==> config.mk <==
export PLATFORM = ihp-sg13g2
export DESIGN_NAME = trap_controller
export DESIGN_NICKNAME = d
export VERILOG_FILES = /design/src/rtl/trap_pkg.sv /design/src/rtl/trap_priority_encoder.sv /design/src/rtl/trap_controller.sv
export SDC_FILE = /design/constraint.sdc
export NUM_CORES = 1
export LEC_CHECK = 0
export BUFFER_PORTS_ARGS = -buffer_cell sg13g2_buf_2
export CORE_ASPECT_RATIO = 0.7
export CORE_MARGIN = 20
export CORE_UTILIZATION = 25
export DETAILED_ROUTE_END_ITERATION = 10
export SLEW_MARGIN = 20
export SYNTH_ARGS = -nofsm -noshare
export SYNTH_HDL_FRONTEND = slang
export SYNTH_SLANG_ARGS = --single-unit
export TNS_END_PERCENT = 5
==> constraint.sdc <==
create_clock -name i_clk -period 1.55 [get_ports i_clk]
set_input_delay 0.155 -clock i_clk [delete_from_list [all_inputs] [get_ports i_clk]]
set_output_delay 0.155 -clock i_clk [all_outputs]
set_load 0.1 [all_outputs]
==> src/rtl/trap_pkg.sv <==
// ---------------------------------------------------------------------------
// trap_pkg
// Shared definitions for the trap controller slice: mcause codes, FSM state
// encoding and privilege encodings.
// Optional feature macro (used by trap_controller): TRAP_TVAL_EN
// ---------------------------------------------------------------------------
package trap_pkg;

    localparam logic [31:0] CAUSE_FETCH_MISALIGNED = 32'd0;
    localparam logic [31:0] CAUSE_ILLEGAL          = 32'd2;
    localparam logic [31:0] CAUSE_BREAKPOINT       = 32'd3;
    localparam logic [31:0] CAUSE_LOAD_MISALIGNED  = 32'd4;
    localparam logic [31:0] CAUSE_STORE_MISALIGNED = 32'd6;
    localparam logic [31:0] CAUSE_ECALL_BASE       = 32'd8;

    localparam logic [1:0] PRIV_U = 2'b00;
    localparam logic [1:0] PRIV_M = 2'b11;

    typedef enum logic [1:0] {
        ST_IDLE          = 2'd0,
        ST_RAISE         = 2'd1,
        ST_DRAIN         = 2'd2,
        ST_WAIT_REDIRECT = 2'd3
    } trap_state_t;

endpackage

==> src/rtl/trap_priority_encoder.sv <==
// ---------------------------------------------------------------------------
// trap_priority_encoder
// Purely combinational selection of the oldest, highest-priority exception.
// Memory stage beats decode stage beats fetch stage.
// Ports:
//   i_current_privilege     privilege of the decode-stage instruction
//   i_fetch_misaligned      fetch flag,  i_fetch_pc   its PC
//   i_illegal_instr, i_csr_violation, i_ecall, i_ebreak  decode flags,
//   i_decode_pc             decode PC
//   i_load_misaligned, i_store_misaligned  memory flags, i_mem_pc memory PC
//   o_any_exc               at least one flag is set
//   o_sel_pc / o_sel_cause  PC and mcause of the winner
// ---------------------------------------------------------------------------
module trap_priority_encoder
    import trap_pkg::*;
#(
    parameter int XLEN = 32
) (
    input  logic [1:0]      i_current_privilege,
    input  logic            i_fetch_misaligned,
    input  logic [XLEN-1:0] i_fetch_pc,
    input  logic            i_illegal_instr,
    input  logic            i_csr_violation,
    input  logic            i_ecall,
    input  logic            i_ebreak,
    input  logic [XLEN-1:0] i_decode_pc,
    input  logic            i_load_misaligned,
    input  logic            i_store_misaligned,
    input  logic [XLEN-1:0] i_mem_pc,
    output logic            o_any_exc,
    output logic [XLEN-1:0] o_sel_pc,
    output logic [31:0]     o_sel_cause
);

    assign o_any_exc = i_load_misaligned | i_store_misaligned | i_illegal_instr |
                       i_csr_violation | i_ebreak | i_ecall | i_fetch_misaligned;

    always_comb begin
        o_sel_pc    = '0;
        o_sel_cause = '0;
        if (i_load_misaligned) begin
            o_sel_pc    = i_mem_pc;
            o_sel_cause = CAUSE_LOAD_MISALIGNED;
        end else if (i_store_misaligned) begin
            o_sel_pc    = i_mem_pc;
            o_sel_cause = CAUSE_STORE_MISALIGNED;
        end else if (i_illegal_instr || i_csr_violation) begin
            o_sel_pc    = i_decode_pc;
            o_sel_cause = CAUSE_ILLEGAL;
        end else if (i_ebreak) begin
            o_sel_pc    = i_decode_pc;
            o_sel_cause = CAUSE_BREAKPOINT;
        end else if (i_ecall) begin
            // ECALL cause encodes the caller's privilege: 8 from U, 11 from M.
            o_sel_pc    = i_decode_pc;
            o_sel_cause = CAUSE_ECALL_BASE + {30'd0, i_current_privilege};
        end else if (i_fetch_misaligned) begin
            o_sel_pc    = i_fetch_pc;
            o_sel_cause = CAUSE_FETCH_MISALIGNED;
        end
    end

endmodule

==> src/rtl/trap_controller.sv <==
// ---------------------------------------------------------------------------
// trap_controller
// Collects synchronous exceptions, hands the winner to the CSR unit as a
// one-cycle pulse, flushes the pipeline and holds fetch until the PC unit
// acknowledges the redirect.
//
//   state            | meaning
//   -----------------+---------------------------------------------------
//   ST_IDLE          | watching exception flags
//   ST_RAISE         | one-cycle trap pulse to CSR unit, flush starts
//   ST_DRAIN         | flush held for FLUSH_CYCLES cycles
//   ST_WAIT_REDIRECT | flush released, fetch held until redirect_ack
//
// Ports:
//   i_clk, i_reset (async, active-high)
//   exception flags/PCs from fetch, decode and memory stages
//   i_redirect_ack   PC unit has loaded the trap vector
//   o_trap_sources   one-cycle trap request
//   o_trap_instr_pc  PC of faulting instruction (held until next capture)
//   o_trap_cause     mcause (held until next capture)
//   o_flush_pipeline, o_stall_fetch, o_busy
// Optional feature macro TRAP_TVAL_EN adds i_fetch_addr, i_mem_addr,
// i_decode_instr and o_trap_tval (faulting address / instruction bits).
// ---------------------------------------------------------------------------
module trap_controller
    import trap_pkg::*;
#(
    parameter int XLEN         = 32,
    parameter int FLUSH_CYCLES = 2
) (
    input  logic            i_clk,
    input  logic            i_reset,
    input  logic [1:0]      i_current_privilege,
    input  logic            i_fetch_misaligned,
    input  logic [XLEN-1:0] i_fetch_pc,
    input  logic            i_illegal_instr,
    input  logic            i_csr_violation,
    input  logic            i_ecall,
    input  logic            i_ebreak,
    input  logic [XLEN-1:0] i_decode_pc,
    input  logic            i_load_misaligned,
    input  logic            i_store_misaligned,
    input  logic [XLEN-1:0] i_mem_pc,
    input  logic            i_redirect_ack,
    output logic            o_trap_sources,
    output logic [XLEN-1:0] o_trap_instr_pc,
    output logic [31:0]     o_trap_cause,
    output logic            o_flush_pipeline,
    output logic            o_stall_fetch,
    output logic            o_busy
`ifdef TRAP_TVAL_EN
    ,
    input  logic [XLEN-1:0] i_fetch_addr,
    input  logic [XLEN-1:0] i_mem_addr,
    input  logic [31:0]     i_decode_instr,
    output logic [XLEN-1:0] o_trap_tval
`endif
);

    localparam logic [2:0] LP_FLUSH_LOAD = 3'(FLUSH_CYCLES);

    trap_state_t     r_state;
    trap_state_t     w_next_state;
    logic [2:0]      r_drain_cnt;
    logic [XLEN-1:0] r_trap_pc;
    logic [31:0]     r_trap_cause;
    logic            w_any_exc;
    logic [XLEN-1:0] w_sel_pc;
    logic [31:0]     w_sel_cause;
    logic            w_capture;

    trap_priority_encoder #(.XLEN(XLEN)) u_prio (
        .i_current_privilege (i_current_privilege),
        .i_fetch_misaligned  (i_fetch_misaligned),
        .i_fetch_pc          (i_fetch_pc),
        .i_illegal_instr     (i_illegal_instr),
        .i_csr_violation     (i_csr_violation),
        .i_ecall             (i_ecall),
        .i_ebreak            (i_ebreak),
        .i_decode_pc         (i_decode_pc),
        .i_load_misaligned   (i_load_misaligned),
        .i_store_misaligned  (i_store_misaligned),
        .i_mem_pc            (i_mem_pc),
        .o_any_exc           (w_any_exc),
        .o_sel_pc            (w_sel_pc),
        .o_sel_cause         (w_sel_cause)
    );

    // Flags are only honoured in IDLE; anything later belongs to squashed work.
    assign w_capture = (r_state == ST_IDLE) && w_any_exc;

    always_ff @(posedge i_clk or posedge i_reset) begin
        if (i_reset) begin
            r_state <= ST_IDLE;
        end else begin
            r_state <= w_next_state;
        end
    end

    always_comb begin
        w_next_state = r_state;
        case (r_state)
            ST_IDLE:          if (w_any_exc)           w_next_state = ST_RAISE;
            ST_RAISE:                                  w_next_state = ST_DRAIN;
            ST_DRAIN:         if (r_drain_cnt == 3'd1) w_next_state = ST_WAIT_REDIRECT;
            ST_WAIT_REDIRECT: if (i_redirect_ack)      w_next_state = ST_IDLE;
            default:                                   w_next_state = ST_IDLE;
        endcase
    end

    always_comb begin
        o_trap_sources   = 1'b0;
        o_flush_pipeline = 1'b0;
        o_stall_fetch    = 1'b0;
        o_busy           = 1'b0;
        case (r_state)
            ST_RAISE: begin
                o_trap_sources   = 1'b1;
                o_flush_pipeline = 1'b1;
                o_stall_fetch    = 1'b1;
                o_busy           = 1'b1;
            end
            ST_DRAIN: begin
                o_flush_pipeline = 1'b1;
                o_stall_fetch    = 1'b1;
                o_busy           = 1'b1;
            end
            ST_WAIT_REDIRECT: begin
                o_stall_fetch    = 1'b1;
                o_busy           = 1'b1;
            end
            default: ;
        endcase
    end

    // Drain down-counter: loaded during RAISE, DRAIN exits when it reads 1.
    always_ff @(posedge i_clk or posedge i_reset) begin
        if (i_reset) begin
            r_drain_cnt <= '0;
        end else if (r_state == ST_RAISE) begin
            r_drain_cnt <= LP_FLUSH_LOAD;
        end else if (r_state == ST_DRAIN) begin
            r_drain_cnt <= r_drain_cnt - 3'd1;
        end
    end

    always_ff @(posedge i_clk or posedge i_reset) begin
        if (i_reset) begin
            r_trap_pc    <= '0;
            r_trap_cause <= '0;
        end else if (w_capture) begin
            r_trap_pc    <= w_sel_pc;
            r_trap_cause <= w_sel_cause;
        end
    end

    assign o_trap_instr_pc = r_trap_pc;
    assign o_trap_cause    = r_trap_cause;

`ifdef TRAP_TVAL_EN
    logic [XLEN-1:0] r_trap_tval;
    logic [XLEN-1:0] w_sel_tval;

    always_comb begin
        w_sel_tval = '0;
        case (w_sel_cause)
            CAUSE_FETCH_MISALIGNED:                        w_sel_tval = i_fetch_addr;
            CAUSE_LOAD_MISALIGNED, CAUSE_STORE_MISALIGNED: w_sel_tval = i_mem_addr;
            CAUSE_ILLEGAL:                                 w_sel_tval = XLEN'(i_decode_instr);
            default:                                       w_sel_tval = '0;
        endcase
    end

    always_ff @(posedge i_clk or posedge i_reset) begin
        if (i_reset) begin
            r_trap_tval <= '0;
        end else if (w_capture) begin
            r_trap_tval <= w_sel_tval;
        end
    end

    assign o_trap_tval = r_trap_tval;
`endif

    // A zero load would wrap the 3-bit counter and stretch DRAIN to 8 cycles.
    a_flush_cycles_legal: assert property (@(posedge i_clk) disable iff (i_reset)
        (FLUSH_CYCLES >= 1) && (FLUSH_CYCLES <= 7));

endmodule

==> After elaboration in Yosys (flattened, before gate mapping) <==
Index checks and enable logic that the tools add are counted.
{ "totals": {"out_inout_bits": 68, "register_bits": 69, "wordCells": 46} }
{ "op_classes": {"n_addsub": 2, "n_mux": 20, "n_eq_ne": 7, "n_bitwise": 6, "n_reduce_logical": 7} }
{ "ops": {"columns": ["op", "n"], "rows": [
  ["32-bit two-way mux", 11],
  ["2-bit one-hot mux with 4 select lines", 1],
  ["2-bit two-way mux", 3],
  ["3-bit two-way mux", 2],
  ["2-bit != test (second input constant)", 3],
  ["1-bit bitwise OR", 6],
  ["4-bit by 2-bit adder with 5-bit output (first input constant)", 1],
  ["2-bit == test (second input constant)", 2],
  ["3-bit by 1-bit == test with 1-bit output (second input constant)", 1],
  ["1-bit two-way mux", 3],
  ["3-bit AND reduction", 1],
  ["3-bit OR reduction", 1],
  ["3-bit by 1-bit subtractor with 3-bit output (second input constant)", 1],
  ["2-bit by 1-bit == test with 1-bit output (second input constant)", 1],
  ["2-bit logical NOT", 1],
  ["2-bit nonzero test", 1],
  ["2-bit OR reduction", 1],
  ["1-bit logical AND", 1],
  ["1-bit logical OR", 1]
]} }

==> Longest topological paths before layout <==
Gate-level depths: netlist of the first run.
{ "depth": {"ltp_word": 8, "ltp_mapped": 7, "depth_no_buf": 4} }

==> Modules after synthesis <==
Synthesis of the first run repeated with hierarchy kept, for this count alone.
{ "hier_totals": {"hier_cells": 358, "area_unflattened_um2": 6791.2} }
{ "modules_own_cells": {"columns": ["mod", "n_inst", "area_per_inst_um2", "seq_area_each_um2", "cells_each"], "rows": [
  ["trap_controller", 1, 4962.3, 3380.2, 169],
  ["trap_priority_encoder", 1, 1828.9, 0.0, 189]
]} }

==> Least setup slack after synthesis of the first run <==
Ideal clock, no wire load.
{ "synth_path": {"path_type": "reg2reg", "startpoint": "register r_state[1]", "endpoint": "register r_trap_cause[0], in the netlist o_trap_cause[0]", "arrival_ns": 1.212, "setup_slack_ns": 0.212, "setup_time_ns": 0.126, "synth_period_minus_slack_ns": 1.338, "path_stages_with_launch": 6, "cell_sequence": "dfrbpq_1 > or2_1 > buf_1 > a21oi_1 > buf_2 > mux2_1"} }
{ "synth_between": {"elab_chain_len": 2} }
{ "synth_rtl": {"columns": ["element", "line_no", "source"], "rows": [
  ["start: declaration", "trap_controller.sv:62", "trap_state_t r_state;"],
  ["start signal: assignment", "trap_controller.sv:96", "r_state <= w_next_state;"],
  ["2-bit logical NOT", "trap_controller.sv:90", "assign w_capture = (r_state == ST_IDLE) && w_any_exc;"],
  ["1-bit logical AND", "trap_controller.sv:90", null],
  ["end signal: assignment", "trap_controller.sv:153", "r_trap_cause <= w_sel_cause;"],
  ["end: declaration", "trap_controller.sv:66", "logic [31:0] r_trap_cause;"]
]} }
Every way passes these cells.
A chain may end at the register's enable or synchronous reset.

==> Final worst setup path of the first run <==
{ "layout_path": {"startpoint": "input port i_ecall", "endpoint": "register r_trap_pc[24], in the netlist o_trap_instr_pc[24]"} }
{ "layout_between": {"elab_chain_len": 5} }
{ "layout_rtl": {"columns": ["element", "line_no", "source"], "rows": [
  ["start: declaration", "trap_controller.sv:38", "input logic i_ecall,"],
  ["32-bit two-way mux", "trap_priority_encoder.sv:53", "end else if (i_ecall) begin"],
  ["32-bit two-way mux", "trap_priority_encoder.sv:50", "end else if (i_ebreak) begin"],
  ["32-bit two-way mux", "trap_priority_encoder.sv:47", "end else if (i_illegal_instr || i_csr_violation) begin"],
  ["32-bit two-way mux", "trap_priority_encoder.sv:44", "end else if (i_store_misaligned) begin"],
  ["32-bit two-way mux", "trap_priority_encoder.sv:41", "if (i_load_misaligned) begin"],
  ["end signal: assignment", "trap_controller.sv:152", "r_trap_pc <= w_sel_pc;"],
  ["end: declaration", "trap_controller.sv:65", "logic [XLEN-1:0] r_trap_pc;"]
]} }
Several ways; a longest one is shown, not always the timed one.

==> qor.yml, run 1 <==
ys_seq_area_frac: 0.434
clock_latency_ps: 170
final.setup_skew_ps: 2.92
fp.coreArea_mm2: 0.0178
setup_violations: 0
place.gp.congestion: 0.608
worst_slew_pin_slew_ps: 237
num_rows: 29
placed_area_mm2: 0.00609
vias: 2780
layout_common_cells: "154 x buf_2, 71 x o21ai_1, 67 x nand2_1, 41 x dfrbpq_1"
viasPerCell: 5.41
dr_wl_metal3_um: 7210
dieWidth_um: 203
ys_warn_count: 1
syn_area_per_cell_um2: 13.7
wl_um: 15100
cts_root_buffer: "buf_8"
layout_commonest_cell: "buf_2"
crit_required_ps: 1600
ys_ff_latch: 41
grt_max_degree: 9
maxCapViolations: 0
path_max_fanout: 6
antenna_found_initial: 0
die_h_um: 154
status: "completed"
portBuffers: 147
cts.path.max_buffers: 2
grt_first_pass_wirelength_um: 22100
num_tap_cells: 0
tns_ps: 0
cts_buffers: 9
grt_pass1_vias: 3000
drt_iter0_drc: 98
ir_worst_vdd_mv: 8.15
synth_area_mm2: 0.00462
ys.flop_type: "dfrbpq_1"
wl_metal2_um: 7670
num_io_pins: 176
htree_levels: 3
post-cts-setup-buffers: 0
grt_overflow: 0
initial_core_util: 0.260
setup.worst_path.start_class: "input pin"
fin_nets: 617
clk_pin_slew_ps: 30
drc: 0
final_cells: 514
place_inst: 498
end_kind: "flop"
slew_headroom: 0.906
drv_fanout: 0
ant_nets: 0
antenna_cells: 0
die-area_mm2: 0.0312
criticalPathCategory: "input pin to flop"
min_period_ps: 1140
synthCells: 337
firstDrtPassIters: 4
fmaxAchievable_mhz: 877
track_usage: 0.0638
cts_num_sinks: 41
rsz0062_at_grt: "no"
arrival_ps: 1190
reg2reg_from: "r_state[1]"
metal4RoutedLength_um: 199
worstHoldPathType: "input pin to flop"
design_area_mm2: 0.00634
critPathLaunch: "i_ecall"
area_growth_pct: 37.2
fin_crit_sh: 0.736
hold_start: "i_ecall"
power_density_mw_per_mm2: 968
final_core_util: 0.357
ctsHoldBuffers: 0
leakagePower_nw: 744
cts_resized: 0
drv_slew: 0
routedWlPerCell_um: 29.3
hold_violations: 0
synth_cell_types: 25
dp_hpwl_um: 12900
cts_tree: "built"
drive_above_1_share: 0.323
==> per-layer routing <==
metal	part of all wire	GRT usage
Metal2	0.51	0.148
Metal3	0.48	0.111
Metal4	0.013	0
Metal5	0	0
==> state kept, by name, indices dropped and copies added (netlist names) <==
register,flops
o_trap_cause,4
o_trap_instr_pc,32
r_drain_cnt,3
r_state,2
==> synthesized netlist by cell type (2+ instances only) <==
master | number | area [um^2]
nor2b_1 | 5 | 45.4
and3_1 | 32 | 406
o21ai_1 | 71 | 644
nand3_1 | 35 | 318
buf_1 | 55 | 399
dfrbpq_1 | 41 | 2010
buf_2 | 2 | 18.1
nand2_1 | 67 | 486
nand2b_1 | 2 | 18.1
nor4_1 | 2 | 21.8
mux2_1 | 2 | 36.3
a21oi_1 | 5 | 45.4
inv_1 | 4 | 21.8
nor2_1 | 3 | 21.8
==> layout make-up <==
| type | count | area, um^2 |
|---|---|---|
| tie | 28 | 203 |
| timing repair buffer | 191 | 1690 |
| clock buffer | 9 | 212 |
| fill | 1191 | 11400 |
| inverter | 4 | 21.8 |
| multi-input combinational | 234 | 2170 |
| sequential | 41 | 2010 |
| clock inverter | 7 | 38.1 |
==> logic make-up (layout without fill, tap and decap cells) <==
group | count (synthesis) | in the layout | synth area share
AO/OA/AOI/OAI | 78 | 78 | 0.154
buffers and inverters | 61 | 211 | 0.0949
AND/OR/NAND/NOR | 153 | 153 | 0.304
XOR/XNOR | 1 | 1 | 0.00314
multiplexers | 2 | 2 | 0.00785
flip-flops | 41 | 41 | 0.434
other | 1 | 28 | 0.00157
==> stage by stage <==
stage / hold slack, ps / worst slack [ps] / total power [mW]
floorplan: 270 / 212 / 4.68
global placement: 272 / 247 / 5.41
detailed placement: 275 / 215 / 5.45
CTS: 186 / 384 / 6.19
global route: 205 / 279 / 6.41
finish: 206 / 410 / 6.14
==> power breakdown <==
| part | switching [mW] | internal, mW |
|---|---|---|
| sequential | 0.185 | 2.13 |
| clock | 0.295 | 0.440 |
| combinational | 2.44 | 0.647 |
==> worst max-delay path: stages <==
cell,delay [ps]
buf_2,80
nor4_2,240
buf_1,230
buf_1,190
nand3_1,110
and3_1,110
o21ai_1,80
==> final timing paths <==
path	end	slack [ps]	cells past startpoint
max	o_trap_instr_pc[24]	410	7
min	o_trap_cause[3]	210	3
max reg2reg	o_trap_instr_pc[23]	420	6
min reg2reg	o_trap_instr_pc[25]	280	2
max in group asynchronous	o_trap_instr_pc[14]	750	4
min in group asynchronous	o_trap_instr_pc[19]	340	2
Power figures use the tool's default switching activity.
==> run 2, diff against run 1 <==
- ABC_AREA: not set -> 1
- clock period: 1.55 -> 1.2 ns (I/O delays scaled with it)
==> run 2 against run 1 <==
Cell area up 11%; cell count grew 17%; hold slack worse by 120 ps; clock power rose by 33%; largest power group unchanged.
==> qor.yml, run 2 <==
ys_ff_latch: 41
num_io_pins: 176
cts.path.max_buffers: 2
reg2reg_slack_ps: 170
largest_reg_flops: 32
criticalPathCategory: "flop to output port"
setup_violations: 0
grt_max_degree: 9
cts_tree: "built"
ant_nets: 0
drt_iter0_drc: 130
fin_crit_sh: 0.882
grt_pass1_vias: 3557
drv_fanout: 0
portBuffers: 147
routedWlPerCell_um: 29.1
hold_start: "i_redirect_ack"
clk_pin_slew_ps: 30
place.gp.congestion: 0.601
placed_area_mm2: 0.00681
initial_core_util: 0.264
dp_hpwl_um: 14900
setup.worst_path.start_class: "flop"
num_rows: 30
place_inst: 587
ys_warn_count: 1
power_density_mw_per_mm2: 1180
ys_top_cells_by_area: "dfrbpq_1 39%, nand3_1 12%, buf_1 7.8%"
leakagePower_nw: 792
reg2reg_from: "r_state[0]"
maxCapViolations: 0
ys.flop_type: "dfrbpq_1"
htree_levels: 3
synthCells: 407
dieWidth_um: 211
viasPerCell: 5.46
worstHoldPathType: "input pin to flop"
rsz0062_at_grt: "no"
vias: 3292
final.setup_skew_ps: 2.87
status: "completed"
slew_headroom: 0.909
grt_overflow: 0
firstDrtPassIters: 4
min_to: "r_state[1]"
whs_ps: 85.5
drive_above_1_share: 0.297
min_period_ps: 1060
num_tap_cells: 0
fp.coreArea_mm2: 0.0193
grt_first_pass_wirelength_um: 25900
drv_slew: 0
reg2reg_depth: 6
hold_violations: 0
arrival_ps: 940
antenna_found_initial: 0
fin_nets: 706
synth_top_area_frac: 0.395
drc: 0
end_kind: "output port"
syn_area_per_cell_um2: 12.5
clock_latency_ps: 180
cts_num_sinks: 41
die-area_mm2: 0.0335
area_growth_pct: 38.9
layout_commonest_cell: "buf_2"
setup_slack_ps: 141
worst_slew_pin_slew_ps: 229
antenna_cells: 0
synth.most_common_cell: "nand3_1"
track_usage: 0.0697
wl_um: 17500
ys_seq_area_frac: 0.395
path_max_fanout: 7
synth_cell_types: 19
pre_cts_slack_ps: -19.2
layout_common_cells: "153 x buf_2, 68 x nand3_1, 48 x buf_1, 43 x nor2_1, 41 x dfrbpq_1"
synth_top_area_cell: "dfrbpq_1"
synth_area_mm2: 0.00509
cts_buffers: 9
cts_root_buffer: "buf_8"
design_area_mm2: 0.00707
fmaxAchievable_mhz: 944
min_path_cells: 2
ir_worst_vdd_mv: 12.4
crit_required_ps: 1080
timing.rr.end: "o_trap_instr_pc[11]"
yosys-top-cells-count: "68 x nand3_1, 55 x buf_1, 44 x nor2_1"
final_cells: 603
die_h_um: 159
## run 2: cell type report
type                    instances  area (um^2)
clock buffers                   9          212
clock inverters                 7         38.1
fillers                      1315        12200
inverters                       7         39.9
multi-input cells             298         2580
flip-flops and latches         41         2010
tie cells                      28          203
repair buffers                213         1990
## run 2: layer usage
layer / track usage / up-vias / wire, um
Metal3: 0.130 / 63 / 9070
Metal4: 0 / 2 / 251
Metal2: 0.151 / 1518 / 8190
Metal5: 0 / - / 10
Metal1: - / 1709 / -
## run 2: where the power goes
group          internal (mW)  switching, mW
combinational           1.01           3.34
sequential              2.78          0.262
clock                  0.569          0.409
total                   4.35           4.01
## run 2: repair_timing
action | 4_1_cts | 5_1_grt
setup endpoints to repair | 1 | 1
hold buffers | 0 | 0
gates resized for setup | 1 | 2
hold endpoints to repair | 0 | 0
setup buffers | 0 | 0
## run 2: stage by stage
step           TNS, ps   util  power [mW]
2_1_floorplan    -43.4      -        6.31
3_5_place_dp     -24.5  0.353        7.41
3_3_place_gp     -76.8  0.353        7.37
5_1_grt              0  0.367        8.74
6_report             0  0.367        8.37
4_1_cts              0  0.366        8.41
## run 2: logic make-up after synthesis
group           Yosys count  synth area share
compound gates           44            0.0792
buf+inv                  67            0.0981
flops                    41             0.395
other cells               1           0.00143
simple gates            254             0.427
## run 2: worst max path at each step
stage                        from  slack (ps)             endpoint  cells past startpoint
2_1_floorplan          r_state[0]         -40     o_flush_pipeline                      4
3_3_place_gp   i_store_misaligned         -30  o_trap_instr_pc[24]                      8
3_5_place_dp   i_store_misaligned         -20  o_trap_instr_pc[24]                      8
4_1_cts                r_state[0]          60               o_busy                      5
5_1_grt                r_state[0]          60               o_busy                      5
6_report               r_state[0]         140               o_busy                      5
## run 2: worst max-delay path, stage by stage, from the launching register on
cell      delay [ps]
dfrbpq_1         240
nor2_1            70
inv_2             80
buf_4            130
buf_2            140
buf_16           110
